This design was run with a modified .lib file in place of the original IHP SG13G2 PDK's. Gate delays, capacitances and power were changed (see the excerpt below), so these are not the results of the original IHP SG13G2. The PDK's .lef, .gds and wire RC files are unchanged.

**src/rtl/fp_div_vector_sequencer.sv**
```systemverilog
// fp_div_vector_sequencer
// Walks a numerator buffer, sends each element with one shared denominator
// to an external floating-point divider, and writes the quotients back.
// Exception flags from every divide in the current vector are ORed together.
// Only one divide is outstanding at a time, so the divider needs no tagging.
module fp_div_vector_sequencer #(
  parameter int EXP_WIDTH   = 8,
  parameter int MANT_WIDTH  = 24,
  parameter int TOTAL_WIDTH = EXP_WIDTH + MANT_WIDTH,
  parameter int N_ELEM      = 8,
  parameter int IDX_W       = ($clog2(N_ELEM) > 0) ? $clog2(N_ELEM) : 1
) (
  input  logic                   clk,
  input  logic                   rst,
  input  logic                   start,
  input  logic                   abort,
  input  logic [TOTAL_WIDTH-1:0] denom,
  input  logic [2:0]             round_mode,
  output logic                   busy,
  output logic                   done,
  output logic                   aborted,
  output logic [4:0]             exc_acc,
  output logic                   num_rd_en,
  output logic [IDX_W-1:0]       num_rd_addr,
  input  logic [TOTAL_WIDTH-1:0] num_rd_data,
  output logic                   res_wr_en,
  output logic [IDX_W-1:0]       res_wr_addr,
  output logic [TOTAL_WIDTH-1:0] res_wr_data,
  output logic                   div_in_valid,
  output logic [TOTAL_WIDTH-1:0] div_a,
  output logic [TOTAL_WIDTH-1:0] div_b,
  output logic [2:0]             div_round_mode,
  output logic                   div_cancel,
  input  logic                   div_in_ready,
  input  logic                   div_out_valid,
  input  logic [TOTAL_WIDTH-1:0] div_out,
  input  logic [4:0]             div_exceptions
);

  localparam logic [2:0] S_IDLE  = 3'd0;
  localparam logic [2:0] S_FETCH = 3'd1;
  localparam logic [2:0] S_LOAD  = 3'd2;
  localparam logic [2:0] S_ISSUE = 3'd3;
  localparam logic [2:0] S_WAIT  = 3'd4;
  localparam logic [2:0] S_WRITE = 3'd5;
  localparam logic [2:0] S_DONE  = 3'd6;

  localparam logic [IDX_W-1:0] LAST_IDX = IDX_W'(N_ELEM - 1);

  logic [2:0]             state;
  logic [IDX_W-1:0]       idx;
  logic [TOTAL_WIDTH-1:0] denom_q;
  logic [2:0]             round_mode_q;
  logic [TOTAL_WIDTH-1:0] quot_q;

  // Sequencer state, operand/result registers and the abort/cancel pulses.
  // Abort outranks every state transition except IDLE, where it only blocks start.
  always_ff @(posedge clk or posedge rst) begin
    if (rst) begin
      state          <= S_IDLE;
      idx            <= '0;
      denom_q        <= '0;
      round_mode_q   <= '0;
      quot_q         <= '0;
      exc_acc        <= '0;
      div_a          <= '0;
      div_b          <= '0;
      div_round_mode <= '0;
      aborted        <= 1'b0;
      div_cancel     <= 1'b0;
    end else begin
      aborted    <= 1'b0;
      div_cancel <= 1'b0;
      if (abort && (state != S_IDLE)) begin
        state      <= S_IDLE;
        aborted    <= 1'b1;
        div_cancel <= 1'b1;
      end else begin
        case (state)
          S_IDLE: begin
            if (start && !abort) begin
              denom_q      <= denom;
              round_mode_q <= round_mode;
              idx          <= '0;
              exc_acc      <= '0;
              state        <= S_FETCH;
            end
          end
          S_FETCH: state <= S_LOAD;
          S_LOAD: begin
            div_a          <= num_rd_data;
            div_b          <= denom_q;
            div_round_mode <= round_mode_q;
            state          <= S_ISSUE;
          end
          S_ISSUE: begin
            if (div_in_ready) state <= S_WAIT;
          end
          S_WAIT: begin
            if (div_out_valid) begin
              quot_q  <= div_out;
              exc_acc <= exc_acc | div_exceptions;
              state   <= S_WRITE;
            end
          end
          S_WRITE: begin
            if (idx == LAST_IDX) begin
              state <= S_DONE;
            end else begin
              idx   <= idx + 1'b1;
              state <= S_FETCH;
            end
          end
          S_DONE:  state <= S_IDLE;
          default: state <= S_IDLE;
        endcase
      end
    end
  end

  // Strobes are pure state decodes; addresses always follow the element index.
  always_comb begin
    busy         = (state != S_IDLE);
    done         = (state == S_DONE);
    num_rd_en    = (state == S_FETCH);
    num_rd_addr  = idx;
    res_wr_en    = (state == S_WRITE);
    res_wr_addr  = idx;
    res_wr_data  = quot_q;
    div_in_valid = (state == S_ISSUE);
  end

endmodule

```
**config.mk**
```make
export PLATFORM = ihp-sg13g2
export DESIGN_NAME = fp_div_vector_sequencer
export DESIGN_NICKNAME = d
export VERILOG_FILES = /design/src/rtl/fp_div_vector_sequencer.sv
export SDC_FILE = /design/constraint.sdc
export NUM_CORES = 1
export LEC_CHECK = 0
export BUFFER_PORTS_ARGS = -buffer_cell sg13g2_buf_4
export CAP_MARGIN = 20
export CORE_MARGIN = 20
export CORE_UTILIZATION = 30
export CTS_CLUSTER_DIAMETER = 50
export DETAILED_ROUTE_END_ITERATION = 6
export GPL_ROUTABILITY_DRIVEN = 0
export HOLD_SLACK_MARGIN = 0.15
export LIB_FILES = /design/modified/sg13g2_stdcell_typ_1p20V_25C.lib
export REMOVE_ABC_BUFFERS = 1
export SLEW_MARGIN = 25
export SYNTH_ARGS = -nofsm -noshare
export SYNTH_HDL_FRONTEND = slang
export SYNTH_SLANG_ARGS = --single-unit
```
**constraint.sdc**
```tcl
create_clock -name clk -period 16.2 [get_ports clk]
set_clock_uncertainty 0.15 [all_clocks]
set_input_delay 4.86 -clock clk [delete_from_list [all_inputs] [get_ports clk]]
set_output_delay 4.86 -clock clk [all_outputs]
set_load 0.02 [all_outputs]
```
**ihp-sg13g2_excerpts/config.mk**
```make
# From ihp-sg13g2/config.mk (excerpt)
# The design's config.mk overrides what is set with ?=.
export DONT_USE_CELLS += \
sg13g2_lgcp_1 \
sg13g2_sighold \
sg13g2_slgcp_1 \
sg13g2_dfrbp_2
export IO_PLACER_V ?= Metal2
export IO_PLACER_H ?= Metal3
export CORE_MARGIN ?= 17.5
export PLACE_DENSITY ?= 0.65
export MIN_ROUTING_LAYER    ?= Metal2
export MAX_ROUTING_LAYER    ?= Metal5
```
**ihp-sg13g2_excerpts/tech.lef**
```lef
# From ihp-sg13g2/lef/sg13g2_tech.lef (excerpt)
LAYER Metal2
  TYPE ROUTING ;
  DIRECTION VERTICAL ;
  PITCH 0.48 ;
  WIDTH 0.20 ;
END Metal2
LAYER Metal3
  TYPE ROUTING ;
  DIRECTION HORIZONTAL ;
  PITCH 0.42 ;
  WIDTH 0.20 ;
END Metal3
LAYER Metal4
  TYPE ROUTING ;
  DIRECTION VERTICAL ;
  PITCH 0.48 ;
  WIDTH 0.20 ;
END Metal4
LAYER Metal5
  TYPE ROUTING ;
  DIRECTION HORIZONTAL ;
  PITCH 0.42 ;
  WIDTH 0.20 ;
END Metal5
# From ihp-sg13g2/lef/sg13g2_stdcell.lef (excerpt)
SITE CoreSite
  CLASS CORE ;
  SIZE 0.48 BY 3.78 ;
END CoreSite
```
**ihp-sg13g2_excerpts/setRC.tcl**
```tcl
# From ihp-sg13g2/setRC.tcl (excerpt)
# kohm/um and pF/um, for estimates until the routed wires are extracted.
set_layer_rc -layer Metal2 -resistance 2.53519E-03 -capacitance 1.69121E-04
set_layer_rc -layer Metal3 -resistance 1.54329E-03 -capacitance 1.82832E-04
set_layer_rc -layer Metal4 -resistance 6.31424E-04 -capacitance 1.66454E-04
set_layer_rc -layer Metal5 -resistance 6.84051E-04 -capacitance 8.57431E-05
set_wire_rc -signal -resistance 2.07259E-03 -capacitance 1.73072E-04
set_wire_rc -clock -resistance 2.48603E-03 -capacitance 1.44812E-04
```
**ihp-sg13g2_excerpts/modified/cells.lib**
```liberty
/* modified .lib (not the original values) */
/* Excerpt of the modified library that the flow read. It holds, for a selection of cell families,
   the type with the most total area after synthesis (run 1). Some cells of the worst setup path
   after synthesis (run 1) are included. Some of that path's arcs have their delay table, with only
   the index points near the path's slews and loads. Where several tables fit an arc's edges, the
   slowest sets its delay; tables that set no delay on this path are left out. The other tables are
   samples, cut to their first index points. Everything else is left out. */
/* /design/modified/sg13g2_stdcell_typ_1p20V_25C.lib (modified) */
library (sg13g2_stdcell_typ_1p20V_25C) {
  delay_model : table_lookup;
  capacitive_load_unit (1,pf);
  leakage_power_unit : "1pW";
  time_unit : "1ns";
  voltage_unit : "1V";
  nom_voltage : 1.2;
  power_lut_template (POWER_7x7ds1) {
    variable_1 : input_transition_time;
    variable_2 : total_output_net_capacitance;
  }
  lu_table_template (TIMING_DELAY_7x7ds1) {
    variable_1 : input_net_transition;
    variable_2 : total_output_net_capacitance;
  }
  power_lut_template (passive_POWER_7x1ds1) {
    variable_1 : input_transition_time;
  }
  cell (sg13g2_a21oi_1) {
    area : 9.072;
    cell_leakage_power : 135.083;
    pin (Y) {
      direction : "output";
      function : "!((A1*A2)+B1)";
      timing () {
        related_pin : "A1";
        timing_sense : negative_unate;
        timing_type : combinational;
        cell_rise (TIMING_DELAY_7x7ds1) {
          index_1 ("0.0186, 0.0966, 0.174");
          index_2 ("0.001, 0.0234, 0.039");
          values ( \
            "0.0511321, 0.194786, 0.292922", \
            "0.0791861, 0.230167, 0.328765", \
            "0.0945429, 0.259913, 0.359765" \
          );
        }
      }
    }
    pin (A1) {
      direction : "input";
      capacitance : 0.0020796;
    }
    pin (A2) {
      direction : "input";
      capacitance : 0.00210415;
    }
    pin (B1) {
      direction : "input";
      capacitance : 0.00198602;
    }
  }
  cell (sg13g2_and2_1) {
    area : 9.072;
    cell_leakage_power : 323.384;
    pin (X) {
      direction : "output";
      function : "(A*B)";
      timing () {
        related_pin : "A";
        timing_sense : positive_unate;
        timing_type : combinational;
        cell_rise (TIMING_DELAY_7x7ds1) {
          index_1 ("0.0186, 0.0966, 0.174");
          index_2 ("0.001, 0.0234, 0.039");
          values ( \
            "0.0716013, 0.145889, 0.193088", \
            "0.106366, 0.181705, 0.228822", \
            "0.12918, 0.205411, 0.252772" \
          );
        }
      }
    }
    pin (A) {
      direction : "input";
      capacitance : 0.00226288;
    }
    pin (B) {
      direction : "input";
      capacitance : 0.00225715;
    }
  }
  cell (sg13g2_buf_4) {
    area : 14.5152;
    cell_leakage_power : 536.393;
    pin (X) {
      direction : "output";
      function : "A";
      timing () {
        related_pin : "A";
        timing_sense : positive_unate;
        timing_type : combinational;
        cell_fall (TIMING_DELAY_7x7ds1) {
          index_1 ("0.0186, 0.0966");
          index_2 ("0.001, 0.0936");
          values ( \
            "0.0562001, 0.113981", \
            "0.0898606, 0.14855" \
          );
        }
      }
      internal_power () {
        related_pin : "A";
        rise_power (POWER_7x7ds1) {
          index_1 ("0.0186, 0.0966, 0.174");
          index_2 ("0.001, 0.0936, 0.156");
          values ( \
            "0.0109425, 0.0120228, 0.0121088", \
            "0.0107822, 0.0115356, 0.0117218", \
            "0.0109505, 0.0113815, 0.0114973" \
          );
        }
      }
    }
    pin (A) {
      direction : "input";
      capacitance : 0.00336896;
    }
  }
  cell (sg13g2_buf_8) {
    area : 23.5872;
    pin (X) {
      direction : "output";
      function : "A";
      timing () {
        related_pin : "A";
        timing_sense : positive_unate;
        timing_type : combinational;
        cell_fall (TIMING_DELAY_7x7ds1) {
          index_1 ("0.0186, 0.0966");
          index_2 ("0.001, 0.1872");
          values ( \
            "0.0567367, 0.115726", \
            "0.0901782, 0.150256" \
          );
        }
      }
    }
    pin (A) {
      direction : "input";
      capacitance : 0.00779486;
    }
  }
  cell (sg13g2_dfrbpq_1) {
    area : 48.9888;
    cell_leakage_power : 969.98;
    pin (Q) {
      direction : "output";
      function : "IQ";
      timing () {
        related_pin : "CLK";
        timing_sense : non_unate;
        timing_type : rising_edge;
        cell_rise (TIMING_DELAY_7x7ds1) {
          index_1 ("0.0186, 0.0966, 0.174");
          index_2 ("0.001, 0.0234");
          values ( \
            "0.234468, 0.332334", \
            "0.290824, 0.389553", \
            "0.329328, 0.427875" \
          );
        }
      }
    }
    pin (CLK) {
      direction : "input";
      capacitance : 0.00224344;
      internal_power () {
        rise_power (passive_POWER_7x1ds1) {
          index_1 ("0.0186, 0.0966");
          values ( \
            "0.00839557, 0.00810198" \
          );
        }
      }
    }
    pin (D) {
      direction : "input";
      capacitance : 0.00114989;
    }
    pin (RESET_B) {
      direction : "input";
      capacitance : 0.00412019;
    }
    ff (IQ,IQN) {
      clear : "RESET_B'";
      clocked_on : "CLK";
      next_state : "D";
    }
  }
  cell (sg13g2_inv_1) {
    area : 5.4432;
    cell_leakage_power : 76.8639;
    pin (Y) {
      direction : "output";
      function : "!(A)";
      timing () {
        related_pin : "A";
        timing_sense : negative_unate;
        timing_type : combinational;
        cell_rise (TIMING_DELAY_7x7ds1) {
          index_1 ("0.0186, 0.0966, 0.174");
          index_2 ("0.001, 0.0234, 0.039");
          values ( \
            "0.0316696, 0.130741, 0.197331", \
            "0.0613434, 0.196164, 0.265407", \
            "0.0761673, 0.247986, 0.325305" \
          );
        }
      }
    }
    pin (A) {
      direction : "input";
      capacitance : 0.00286745;
    }
  }
  cell (sg13g2_mux2_1) {
    area : 18.144;
    cell_leakage_power : 374.435;
    pin (X) {
      direction : "output";
      function : "(!S*A0)+(S*A1)";
      timing () {
        related_pin : "S";
        timing_sense : negative_unate;
        timing_type : combinational;
        when : "(A0 * !A1)";
        cell_rise (TIMING_DELAY_7x7ds1) {
          index_1 ("0.0186, 0.0966");
          index_2 ("0.001, 0.0234");
          values ( \
            "0.100539, 0.160779", \
            "0.129511, 0.189842" \
          );
        }
      }
      internal_power () {
        related_pin : "S";
        rise_power (POWER_7x7ds1) {
          index_1 ("0.0186, 0.0966, 0.174");
          index_2 ("0.001, 0.0234, 0.039");
          values ( \
            "0.00553683, 0.005769, 0.00578577", \
            "0.00548111, 0.00570151, 0.00573713", \
            "0.00546208, 0.00563929, 0.00567686" \
          );
        }
      }
    }
    pin (A0) {
      direction : "input";
      capacitance : 0.00280836;
    }
    pin (A1) {
      direction : "input";
      capacitance : 0.00291346;
    }
    pin (S) {
      direction : "input";
      capacitance : 0.00510081;
    }
  }
  cell (sg13g2_nand3_1) {
    area : 9.072;
    cell_leakage_power : 100.263;
    pin (Y) {
      direction : "output";
      function : "!(A*B*C)";
      timing () {
        related_pin : "C";
        timing_sense : negative_unate;
        timing_type : combinational;
        cell_fall (TIMING_DELAY_7x7ds1) {
          index_1 ("0.0966, 0.174");
          index_2 ("0.001, 0.0234");
          values ( \
            "0.0746036, 0.201387", \
            "0.0899001, 0.225165" \
          );
        }
      }
    }
    pin (A) {
      direction : "input";
      capacitance : 0.00241901;
    }
    pin (B) {
      direction : "input";
      capacitance : 0.00252797;
    }
    pin (C) {
      direction : "input";
      capacitance : 0.0025025;
    }
  }
  cell (sg13g2_nor2b_1) {
    area : 9.072;
    cell_leakage_power : 218.833;
    pin (Y) {
      direction : "output";
      function : "!(A+!B_N)";
    }
    pin (A) {
      direction : "input";
      capacitance : 0.00236802;
    }
    pin (B_N) {
      direction : "input";
      capacitance : 0.0018354;
    }
  }
  cell (sg13g2_nor3_2) {
    area : 16.3296;
    pin (Y) {
      direction : "output";
      function : "!(A+B+C)";
      timing () {
        related_pin : "C";
        timing_sense : negative_unate;
        timing_type : combinational;
        cell_rise (TIMING_DELAY_7x7ds1) {
          index_1 ("0.0186, 0.0966, 0.174");
          index_2 ("0.001, 0.0468");
          values ( \
            "0.0384273, 0.210427", \
            "0.0577077, 0.234756", \
            "0.0695466, 0.260162" \
          );
        }
      }
    }
    pin (A) {
      direction : "input";
      capacitance : 0.00466535;
    }
    pin (B) {
      direction : "input";
      capacitance : 0.00465896;
    }
    pin (C) {
      direction : "input";
      capacitance : 0.0045132;
    }
  }
  cell (sg13g2_o21ai_1) {
    area : 9.072;
    cell_leakage_power : 230.485;
    pin (Y) {
      direction : "output";
      function : "!((A1+A2)*B1)";
      timing () {
        related_pin : "A1";
        timing_sense : negative_unate;
        timing_type : combinational;
        cell_rise (TIMING_DELAY_7x7ds1) {
          index_1 ("0.0186, 0.0966");
          index_2 ("0.001, 0.0234, 0.039");
          values ( \
            "0.0554784, 0.18561, 0.274717", \
            "0.0791391, 0.212507, 0.301848" \
          );
        }
      }
    }
    pin (A1) {
      direction : "input";
      capacitance : 0.00236009;
    }
    pin (A2) {
      direction : "input";
      capacitance : 0.00233842;
    }
    pin (B1) {
      direction : "input";
      capacitance : 0.00224674;
    }
  }
}
```
# results with the modified .lib
The excerpt's cells in the synthesized netlist (run 1)
cells by type
  cell              count  area of all instances (um^2)
  dfrbpq_1          146    7152.4
  mux2_1            135    2449.4
  buf_4             11     159.7
  nand3_1           9      81.6
  a21oi_1           8      72.6
  buf_8             3      70.8
  inv_1             10     54.4
  nor2b_1           6      54.4
  and2_1            4      36.3
  nor3_2            1      16.3
  o21ai_1           1      9.1
  other types (14)  32     299.3
  all cells         366    10456.3

Cell delays on the worst setup path before layout (run 1)
No wires, ideal clock.

start of the path
  path kind = input to register
  input arrival = 4.8600 ns

arc by arc
  cell     timing arc  transitions   input transition (ns)  fanout  output load (pF)  cell delay (ns)  output arrival (ns)
  nor3_2   C -> Y      fall -> rise  0.0000                 10      0.0251            0.1235           4.9835
  nand3_1  C -> Y      rise -> fall  0.1578                 1       0.0032            0.1000           5.0835
  buf_4    A -> X      fall -> fall  0.0565                 5       0.0331            0.0927           5.1762
  buf_8    A -> X      fall -> fall  0.0367                 10      0.0505            0.0802           5.2565
  mux2_1   S -> X      fall -> rise  0.0313                 1       0.0011            0.1056           5.3621

end of the path
  arrival = 5.3621 ns
  required time = 15.8730 ns
  setup slack = 10.5108 ns

# results with the modified .lib
==> impl_results.md, run 1 <==
- Worst hold path depth: 1
- Most numerous cell on the critical path: sg13g2_buf_1
- Cells traversed along the worst timing path: buf_4, inv_1, buf_1, buf_1, buf_1, buf_1, buf_1, buf_1, buf_1
- Cell with the largest stage delay on the worst path: sg13g2_buf_1
- Worst Path Arrival: 6.31 ns
- Final standard cell count with taps included and fillers excluded: about 680
- Cell chosen for the clock root: sg13g2_buf_8
- Number of buffers inserted during clock tree synthesis: 49
- Placement-stage worst setup slack: roughly 9.5 ns
- Post-CTS Repair Setup Buffers: 0
- Antenna violations before repair: 0
- Die Wd: approximately 230 µm
- Combinational cell fraction of total power: 20.2%
- Y dimension of the die: around 230 µm
- Final Cycle Share: roughly two fifths
- Core region area: 33790 µm²
- Well-tap cell count: 0
- Slowest Stage Delay on Critical Path: about 0.19 ns
- Worst Setup End Kind: async pin
- WL/cell: 34.41 µm
- Transition time at the pin with the least slew margin: 0.3891 ns
- Fraction of final layout cells with drive strength greater than 1: roughly 43%
- Switching power total: 274.2 µW
- Critical Setup Path Class: in2async
- Maximum fanout along the worst path: 8
- Pins over their slew limit: 0
- Iteration count of the initial detailed-routing pass: 4
- RSZ-0062 raised after global routing: false
- Global-route usage over all layers: 6.108%
- DR DRC count: 0
- Residual antenna-violating net count after detailed routing: 0
- Setup Total Neg Slack: 0 ns
- Hold-fix buffer count after cts: 0
- Deepest level of the CTS H-tree: 5
- Mapped Avg Cell Area: about 29 µm²
- Maximum number of pins on one net before global-route repair: 17
- DRC violation total after the first TritonRoute iteration: 140
- Relative slew margins: approximately 84%
- Standby leakage power: ~2600 nW
- Clock insertion delay at the later pin of the skew report: just over 0.3 ns
- Utilization after layout: a little under half
- Worst path setup slack after routing: 9.806 ns
- Class of the worst hold path: reg2reg
- Routed vias: 3791
- Total die area: approximately 51000 µm²
- Vias in the first global route: between 4000 and 5000
- Post-synthesis instance area: approximately 10000 µm²
- Max Cap Viol: 0
- Number of resized instances in the post-cts repair step: 0
- Number of top-level pins: about 230
- # nets final: a little under 800
- Seq pwr share: approximately half
- Number of instances in the synthesized netlist: between 300 and 400
- Synthesis warning total: 1
- Sum of routed wire length over all layers: 23430 µm
- Largest buffer count on any clock path: 3
- Path length in cells of the critical path: 9
- Register clock-pin slew on the reported worst setup and hold paths: 0.02 ns
- Failing checks: max-fanout violations
- Effective utilization at floorplan: 30.94%
- Hold Worst Slack: ~0.26 ns
- Detailed placer's ending HPWL: ~19000 µm
- Period minus WS final: 6.394 ns
- Count of endpoints failing hold in the final timing report: 0
- Fraction of power consumed by the clock network: around 29%
- Maximum vdd drop: approximately 0.6 mV
- Sort of element at the start of the critical path: primary input
- Data required, critical path: between 15 and 20 ns
- Depth of the most critical reg-to-reg path: 7
- Sequential share of the synthesized area: 68.40%
- Power density of the placed cells: 68.58 nW/µm²
- Remaining global-route overflow: 0
- Placed instance count: ~600
- Fraction of power spent switching nets: 25.92%
- Ant. Diodes: 0
- Flip-flop and latch count after synthesis: between 100 and 150
- TritonCTS clock tree: done
- Maximum clock rate: between 150 and 200 MHz
- Sinks on Clock Net: ~150
- Area growth, synth to finish: 47.49%
- Final setup violating endpoints: 0
- Filler cell count in the final layout: around 1900
- Max-fanout violation count: 1
- Combined buffer and inverter count along the critical path: 9
- Total number of placement rows: 48
- First-pass GRT wire length: 34910 µm
- Count of input and output buffers: 226
- Internal Power: between 700 and 800 µW
- Library cells used by synthesis: 25
- Avg Vias per Cell: ~5.6
- Status: complete, but fails checks
- Crit path max-delay family: buffers and inverters
path summary, 6_finish.rpt:
| kind | start | slack [ns] | endpoint |
|---|---|---|---|
| max | rst | 9.81 | div_b[10] |
| min | denom_q[0] | 0.26 | denom_q[0] |
| max reg2reg | state[2] | 14.23 | denom_q[22] |
| min reg2reg | denom_q[0] | 0.26 | denom_q[0] |
| max in group clk | state[1] | 10.04 | div_in_valid |
| min in group asynchronous | rst | 4.84 | res_wr_data[16] |
power by group through the flow:
stage / registers [mW] / clock network, mW / logic (mW)
global placement: 0.541 / 0 / 0.215
finish: 0.540 / 0.304 / 0.214
global route: 0.551 / 0.326 / 0.232
floorplan: 0.586 / 0 / 0.0512
CTS: 0.543 / 0.307 / 0.219
detailed placement: 0.544 / 0 / 0.218
worst reg2reg max path, stage by stage, from the launching register on:
cell	delay, ns
sg13g2_dfrbpq_1	0.35
sg13g2_buf_1	0.17
sg13g2_nor2b_1	0.07
sg13g2_nand2_1	0.15
sg13g2_buf_1	0.25
sg13g2_buf_1	0.24
sg13g2_buf_1	0.24
sg13g2_mux2_1	0.18
layout make-up:
type / count / area, µm² / area share [%]
clock buffer: 63 / 1631 / 10.58
multi-input combinational: 188 / 2956 / 19.16
timing repair buffer: 274 / 3629 / 23.53
inverter: 10 / 54.43 / 0.3529
sequential: 146 / 7152 / 46.38
sequential cells by signal, summed over array words and instances, names as in the netlist:
register and flops:
res_wr_data 32, state 3, num_rd_addr 3, exc_acc 5
div_b 32, denom_q 32, div_round_mode 3, div_cancel 1
div_a 32, round_mode_q 3
stage by stage:
step / power (mW) / instance area, µm²
6_report: 1.058 / 15420
5_1_grt: 1.110 / 15420
4_1_cts: 1.070 / 15420
3_5_place_dp: 0.7615 / 13790
3_3_place_gp: 0.7562 / 13790
2_1_floorplan: 0.6374 / 10160
per-layer routing:
layer | global-route usage (%) | up-vias | wire length (µm)
Metal4 | 0 | 0 | 39
Metal2 | 15.68 | 1756 | 13370
Metal3 | 9.435 | 12 | 10030
Metal1 | - | 2023 | -
Metal5 | 0 | - | 0
cells in the final DEF, fill, tap and decap left out, types with 4 or more instances in the layout:
master,Yosys,routed
sg13g2_a21oi_1,8,8
sg13g2_buf_4,11,226
sg13g2_buf_1,5,48
sg13g2_nor2_1,4,4
sg13g2_and2_1,4,4
sg13g2_nor2b_1,6,6
sg13g2_dfrbpq_1,146,146
sg13g2_buf_16,0,16
sg13g2_inv_1,10,10
sg13g2_mux2_1,135,135
sg13g2_buf_8,3,33
sg13g2_nand3_1,9,9
sg13g2_nand2_1,5,5
sg13g2_buf_2,3,14
cells in the mapped netlist (all sizes together):
cell type / number / area (µm²)
a21o: 1 / 12.70
a21oi: 8 / 72.58
a221oi: 2 / 29.03
a22oi: 1 / 10.85
and2: 4 / 36.29
and3: 2 / 25.40
buf: 22 / 293.9
dfrbpq: 146 / 7152
inv: 10 / 54.43
mux2: 135 / 2449
nand2: 6 / 47.17
nand2b: 2 / 18.14
nand3: 9 / 81.65
nand3b: 1 / 12.70
nand4: 2 / 21.77
nor2: 4 / 29.03
nor2b: 6 / 54.43
nor3: 3 / 34.47
nor4: 1 / 10.89
o21ai: 1 / 9.072
kinds of logic after synthesis:
| group | synth area share (%) |
|---|---|
| and+or+nand+nor | 3.557 |
| buffers and inverters | 3.332 |
| muxes | 23.43 |
| AOI/OAI and AO/OA | 1.284 |
| DFF | 68.40 |
Power figures use the tool's default switching activity.
==> run 2, diff against run 1 <==
==> constraint.sdc (replaced) <==
create_clock -name clk -period 5.85 [get_ports clk]
set_clock_uncertainty 0.15 [all_clocks]
set_input_delay 1.755 -clock clk [delete_from_list [all_inputs] [get_ports clk]]
set_output_delay 1.755 -clock clk [all_outputs]
set_load 0.02 [all_outputs]
# results with the modified .lib
==> impl_results.md, run 2 (synthesized netlist as in run 1, its figures left out) <==
- Power density of the placed cells: 189.8 nW/µm² (+180%)
- Max-fanout violation count: 1 (unchanged)
- Final standard cell count with taps included and fillers excluded: 678 (-0.44%)
- Antenna violations before repair: 0 (unchanged)
- Combinational cell fraction of total power: 20.1% (about the same)
- Remaining global-route overflow: 0 (unchanged)
- Maximum clock rate: roughly 330 MHz
- Class of the worst hold path: reg2reg
- Worst path setup slack after routing: 2.817 ns (-6.989 ns)
- Commonest non-fill, non-tap cells in the layout: sg13g2_buf_4, sg13g2_dfrbpq_1, sg13g2_mux2_1
- Well-tap cell count: 0 (unchanged)
- Total die area: 51390 µm² (unchanged)
- Utilization after layout: 45.58% (-0.064 points)
- Failing checks: max-fanout violations
- WL/cell: 35.26 µm (+2.5%)
- Routed vias: 3844 (+1.4%)
- Cell chosen for the clock root: sg13g2_buf_8
- Worst hold path depth: 1 (unchanged)
- Maximum number of pins on one net before global-route repair: 17 (unchanged)
- Avg Vias per Cell: 5.670 (+1.8%)
- Fraction of power consumed by the clock network: 28.7% (about the same)
- Deepest level of the CTS H-tree: 5 (unchanged)
- Total number of placement rows: 48 (unchanged)
- # nets final: 776 (-0.39%)
- Max Cap Viol: 0 (unchanged)
- Worst Setup End Kind: output pin
- Depth of the most critical reg-to-reg path: 7 (unchanged)
- Hold Worst Slack: 0.2468 ns (-0.009829 ns)
- Sort of element at the start of the critical path: register
- Residual antenna-violating net count after detailed routing: 0 (unchanged)
- Final setup violating endpoints: 0 (unchanged)
- Fraction of power spent switching nets: 25.95% (+0.031 points)
- Data required, critical path: 3.94 ns (-12.18 ns)
- Wire length the detailed router placed on Metal2: 13250 µm (-0.89%)
- RSZ-0062 raised after global routing: false
- Sum of routed wire length over all layers: 23910 µm (+2.0%)
- Status: complete, but fails checks
- Iteration count of the initial detailed-routing pass: 4 (unchanged)
- Ant. Diodes: 0 (unchanged)
- Metal3 Routed Length: 10420 µm (+4.0%)
- DRC violation total after the first TritonRoute iteration: 95 (-32%)
- Placed instance count: 615 (-0.49%)
- Fraction of final layout cells with drive strength greater than 1: 42.92% (+0.19 points)
- Critical Setup Path Class: reg2out
- Number of buffers inserted during clock tree synthesis: 49 (unchanged)
- Global-route usage over all layers: 6.215% (+0.11 points)
- Number of resized instances in the post-cts repair step: 0 (unchanged)
- Transition time at the pin with the least slew margin: 0.3362 ns (-0.05299 ns)
- Die Wd: 226.7 µm (unchanged)
- Switching power total: 758.8 µW (+180%)
- Area growth, synth to finish: 47.28%
- Worst Path Arrival: 1.13 ns (-5.18 ns)
- Core region area: 33790 µm² (unchanged)
- Largest buffer count on any clock path: 3 (unchanged)
- Number of top-level pins: 227 (unchanged)
- Maximum fanout along the worst path: 7 (-1)
- Post-CTS Repair Setup Buffers: 0 (unchanged)
- Register clock-pin slew on the reported worst setup and hold paths: 0.02 ns (about the same)
- Most common library cell in the layout ignoring fill and taps: sg13g2_buf_4
- Sinks on Clock Net: 146 (unchanged)
- Internal Power: 2.162 mW (+180%)
- Setup Total Neg Slack: 0 ns (unchanged)
- Hold-fix buffer count after cts: 0 (unchanged)
- Metal4 wire length: 240 µm (+520%)
- Pins over their slew limit: 0 (unchanged)
- Period minus WS final: ~3.0 ns
- DR DRC count: 0 (unchanged)
- Standby leakage power: 2625 nW (about the same)
- Y dimension of the die: 226.7 µm (unchanged)
- Detailed placer's ending HPWL: 19600 µm (+3.0%)
- Count of endpoints failing hold in the final timing report: 0 (unchanged)
- Vias in the first global route: 4364 (-0.069%)
- Effective utilization at floorplan: 30.94% (unchanged)
- First-pass GRT wire length: 35290 µm (+1.1%)
- Relative slew margins: 86.59% (+2.1 points)
- Final Cycle Share: just over 50%
- Seq pwr share: 51.2% (+0.2 points)
- Maximum vdd drop: 1.874 mV (+210%)
- Count of input and output buffers: 226 (unchanged)
- Clock insertion delay at the later pin of the skew report: 0.32 ns (about the same)
- Placement-stage worst setup slack: 2.493 ns (-6.982 ns)
- TritonCTS clock tree: done
==> run 2: final timing paths <==
kind                       startpoint              end  slack (ns)
min in group asynchronous         rst  res_wr_data[16]        1.79
max reg2reg                  state[2]      denom_q[23]        3.84
min                        denom_q[7]         div_b[7]        0.25
min reg2reg                denom_q[7]         div_b[7]        0.25
max                          state[1]     div_in_valid        2.82
max in group asynchronous         rst        div_a[26]        2.86
==> run 2: layer usage <==
metal   up-vias  share of wire (%)  track usage [%]
Metal1     2020                  -                -
Metal2     1790                 55            15.67
Metal3       34                 44            9.741
Metal4        0                1.0           0.1025
Metal5        -                  0                0
==> run 2: through the flow <==
| stage | power, mW | area (µm²) |
|---|---|---|
| detailed placement | 2.109 | 13770 |
| floorplan | 1.765 | 10160 |
| finish | 2.924 | 15400 |
| global route | 3.076 | 15400 |
| global placement | 2.095 | 13770 |
| CTS | 2.964 | 15400 |
==> run 2: final cells by class <==
class	instances	area, µm²
Fill cell	1878	18390
Timing Repair Buffer	271	3607
Inverter	10	54.43
Sequential cell	146	7152
Clock buffer	63	1631
Multi-Input combinational cell	188	2956
==> run 2: power by group through the flow <==
stage                     clock [mW]  combinational (mW)  sequential, mW
after detailed placement           0               0.602            1.51
after global placement             0               0.595            1.50
after CTS                      0.854               0.605            1.50
after global routing           0.905               0.641            1.53
after floorplan                    0               0.142            1.62
final                          0.840               0.588            1.50
==> run 2: worst max-delay path: stages, from the launching register on <==
cell and delay (ns):
sg13g2_dfrbpq_1 0.30, sg13g2_buf_1 0.14, sg13g2_nor2b_1 0.16, sg13g2_and2_1 0.13, sg13g2_buf_4 0.10
==> run 3, diff against run 2 <==
==> constraint.sdc (replaced) <==
create_clock -name clk -period 2.8 [get_ports clk]
set_clock_uncertainty 0.15 [all_clocks]
set_input_delay 0.84 -clock clk [delete_from_list [all_inputs] [get_ports clk]]
set_output_delay 0.84 -clock clk [all_outputs]
set_load 0.02 [all_outputs]
# results with the modified .lib
==> impl_results.md, run 3 (synthesized netlist as in run 1, its figures left out) <==
- Combinational cell fraction of total power: 20.3% (+0.2 points)
- Seq pwr share: 51.1% (about the same)
- Well-tap cell count: 0 (unchanged)
- Worst path setup slack after routing: 0.6675 ns (-2.149 ns)
- Period minus WS final: between 2 and 2.5 ns
- Maximum number of pins on one net before global-route repair: 17 (unchanged)
- Relative slew margins: 84.82% (-1.8 points)
- Number of top-level pins: 227 (unchanged)
- Total number of placement rows: 48 (unchanged)
- Iteration count of the initial detailed-routing pass: 4 (unchanged)
- Total die area: 51390 µm² (unchanged)
- WL/cell: 35.04 µm (-0.63%)
- Hold-fix buffer count after cts: 0 (unchanged)
- Cell with the largest stage delay on the worst path: sg13g2_dfrbpq_1
- Clock insertion delay at the later pin of the skew report: 0.31 ns (about the same)
- Most common library cell in the layout ignoring fill and taps: sg13g2_buf_4
- Sort of element at the start of the critical path: register
- Die Wd: 226.7 µm (unchanged)
- Hold Worst Slack: 0.2574 ns (+0.01060 ns)
- Y dimension of the die: 226.7 µm (unchanged)
- DR DRC count: 0 (unchanged)
- DRC violation total after the first TritonRoute iteration: 147 (+55%)
- Sum of routed wire length over all layers: 23930 µm (+0.10%)
- Pins over their slew limit: 0 (unchanged)
- Avg Vias per Cell: 5.707 (+0.66%)
- TritonCTS clock tree: done
- Area growth, synth to finish: 47.79%
- Fraction of final layout cells with drive strength greater than 1: 43.48% (+0.56 points)
- Core region area: 33790 µm² (unchanged)
- Placement-stage worst setup slack: 0.6945 ns (-1.799 ns)
- Data required, critical path: 1.81 ns (-2.13 ns)
- Largest buffer count on any clock path: 3 (unchanged)
- Standby leakage power: 2624 nW (about the same)
- Power density of the placed cells: 395.4 nW/µm² (+110%)
- Area of placed instances: 13820 µm² (+0.38%)
- Remaining global-route overflow: 0 (unchanged)
- Fraction of power consumed by the clock network: 28.6% (about the same)
- Number of resized instances in the post-cts repair step: 0 (unchanged)
- Final Cycle Share: between 70% and 80%
- Register clock-pin slew on the reported worst setup and hold paths: 0.02 ns (about the same)
- RSZ-0062 raised after global routing: false
- Maximum fanout along the worst path: 7 (unchanged)
- Final setup violating endpoints: 0 (unchanged)
- Class of the worst hold path: reg2reg
- Switching power total: 1.589 mW (+110%)
- Crit path max-delay family: simple AND/OR/NAND/NOR gates
- Fraction of power spent switching nets: 26.01% (+0.057 points)
- Sinks on Clock Net: 146 (unchanged)
- Number of buffers inserted during clock tree synthesis: 49 (unchanged)
- Failing checks: max-fanout violations
- Worst Setup End Kind: output pin
- Deepest level of the CTS H-tree: 5 (unchanged)
- Maximum clock rate: around 470 MHz
- Critical Setup Path Class: reg2out
- Count of input and output buffers: 226 (unchanged)
- Total design power: 6.111 mW (+110%)
- Setup Total Neg Slack: 0 ns (unchanged)
- Slowest Stage Delay on Critical Path: 0.30 ns (about the same)
- Cells traversed along the worst timing path: buf_1, nor2b_1, and2_1, buf_4
- Commonest non-fill, non-tap cells in the layout: sg13g2_buf_4, sg13g2_dfrbpq_1, sg13g2_mux2_1
- Antenna violations before repair: 0 (unchanged)
- Internal Power: 4.519 mW (+110%)
- Post-CTS Repair Setup Buffers: 0 (unchanged)
- Worst Path Arrival: 1.14 ns (about the same)
- Maximum vdd drop: 3.708 mV (+98%)
- Global-route usage over all layers: 6.239% (+0.024 points)
- Count of endpoints failing hold in the final timing report: 0 (unchanged)
- Max-fanout violation count: 1 (unchanged)
- Vias in the first global route: 4386 (+0.50%)
- Cell chosen for the clock root: sg13g2_buf_8
- Status: complete, but fails checks
- Max Cap Viol: 0 (unchanged)
- Residual antenna-violating net count after detailed routing: 0 (unchanged)
- Ant. Diodes: 0 (unchanged)
- Post-route design area: 15450 µm² (+0.34%)
- Detailed placer's ending HPWL: 19280 µm (-1.6%)
- Effective utilization at floorplan: 30.94% (unchanged)
- Combined buffer and inverter count along the critical path: 2 (unchanged)
- Filler cell count in the final layout: 1875 (-0.16%)
- Transition time at the pin with the least slew margin: 0.3805 ns (+0.04434 ns)
- # nets final: 781 (+0.64%)
- First-pass GRT wire length: 35390 µm (+0.27%)
- Routed vias: 3898 (+1.4%)
## run 3: changes by cell type in the layout (fill, tap and decap cells not counted), sizes merged
cell / before / now
buf: 334 / 339
## run 3: layout make-up
type	instances	area (µm²)	share of cell area, %
Multi-Input combinational cell	188	2956	19.13
Inverter	10	54.43	0.3522
Timing Repair Buffer	276	3660	23.68
Sequential cell	146	7152	46.28
Clock buffer	63	1631	10.56
## run 3: final timing paths
check / cells past startpoint / slack, ns / from / to
setup / recovery: 4 / 0.67 / state[1] / div_in_valid
hold / removal: 1 / 0.26 / round_mode_q[0] / div_round_mode[0]
setup reg to reg: 7 / 1.12 / state[2] / div_a[12]
hold reg to reg: 1 / 0.26 / round_mode_q[0] / div_round_mode[0]
max in group asynchronous: 5 / 1.08 / rst / div_b[18]
min in group asynchronous: 2 / 0.91 / rst / div_b[15]
## run 3: per-layer routing
layer,track usage (%),wire [µm],part of all wire [%]
Metal2,15.97,13160,55
Metal3,9.615,10480,44
Metal4,0.07690,302,1.3
Metal5,0,0,0
## run 3: stage by stage
step                std cells  util, %
CTS                       683    45.73
global placement          620    40.90
finish                    683    45.73
floorplan                 344        -
global route              683    45.73
detailed placement        620    40.90
## run 3: power by group through the flow
stage                     logic [mW]  registers, mW  clock network (mW)
final                           1.24           3.12                1.75
after global routing            1.35           3.19                1.89
after CTS                       1.27           3.14                1.78
after detailed placement        1.27           3.14                   0
after global placement          1.24           3.12                   0
after floorplan                0.296           3.39                   0
## run 3: worst reg2reg max path, delay by kind of cell, from the launching register on
kind / cells / stage delay, ns
flops: 1 / 0.35
simple gates: 2 / 0.15
buf+inv: 4 / 0.68
mux: 1 / 0.18
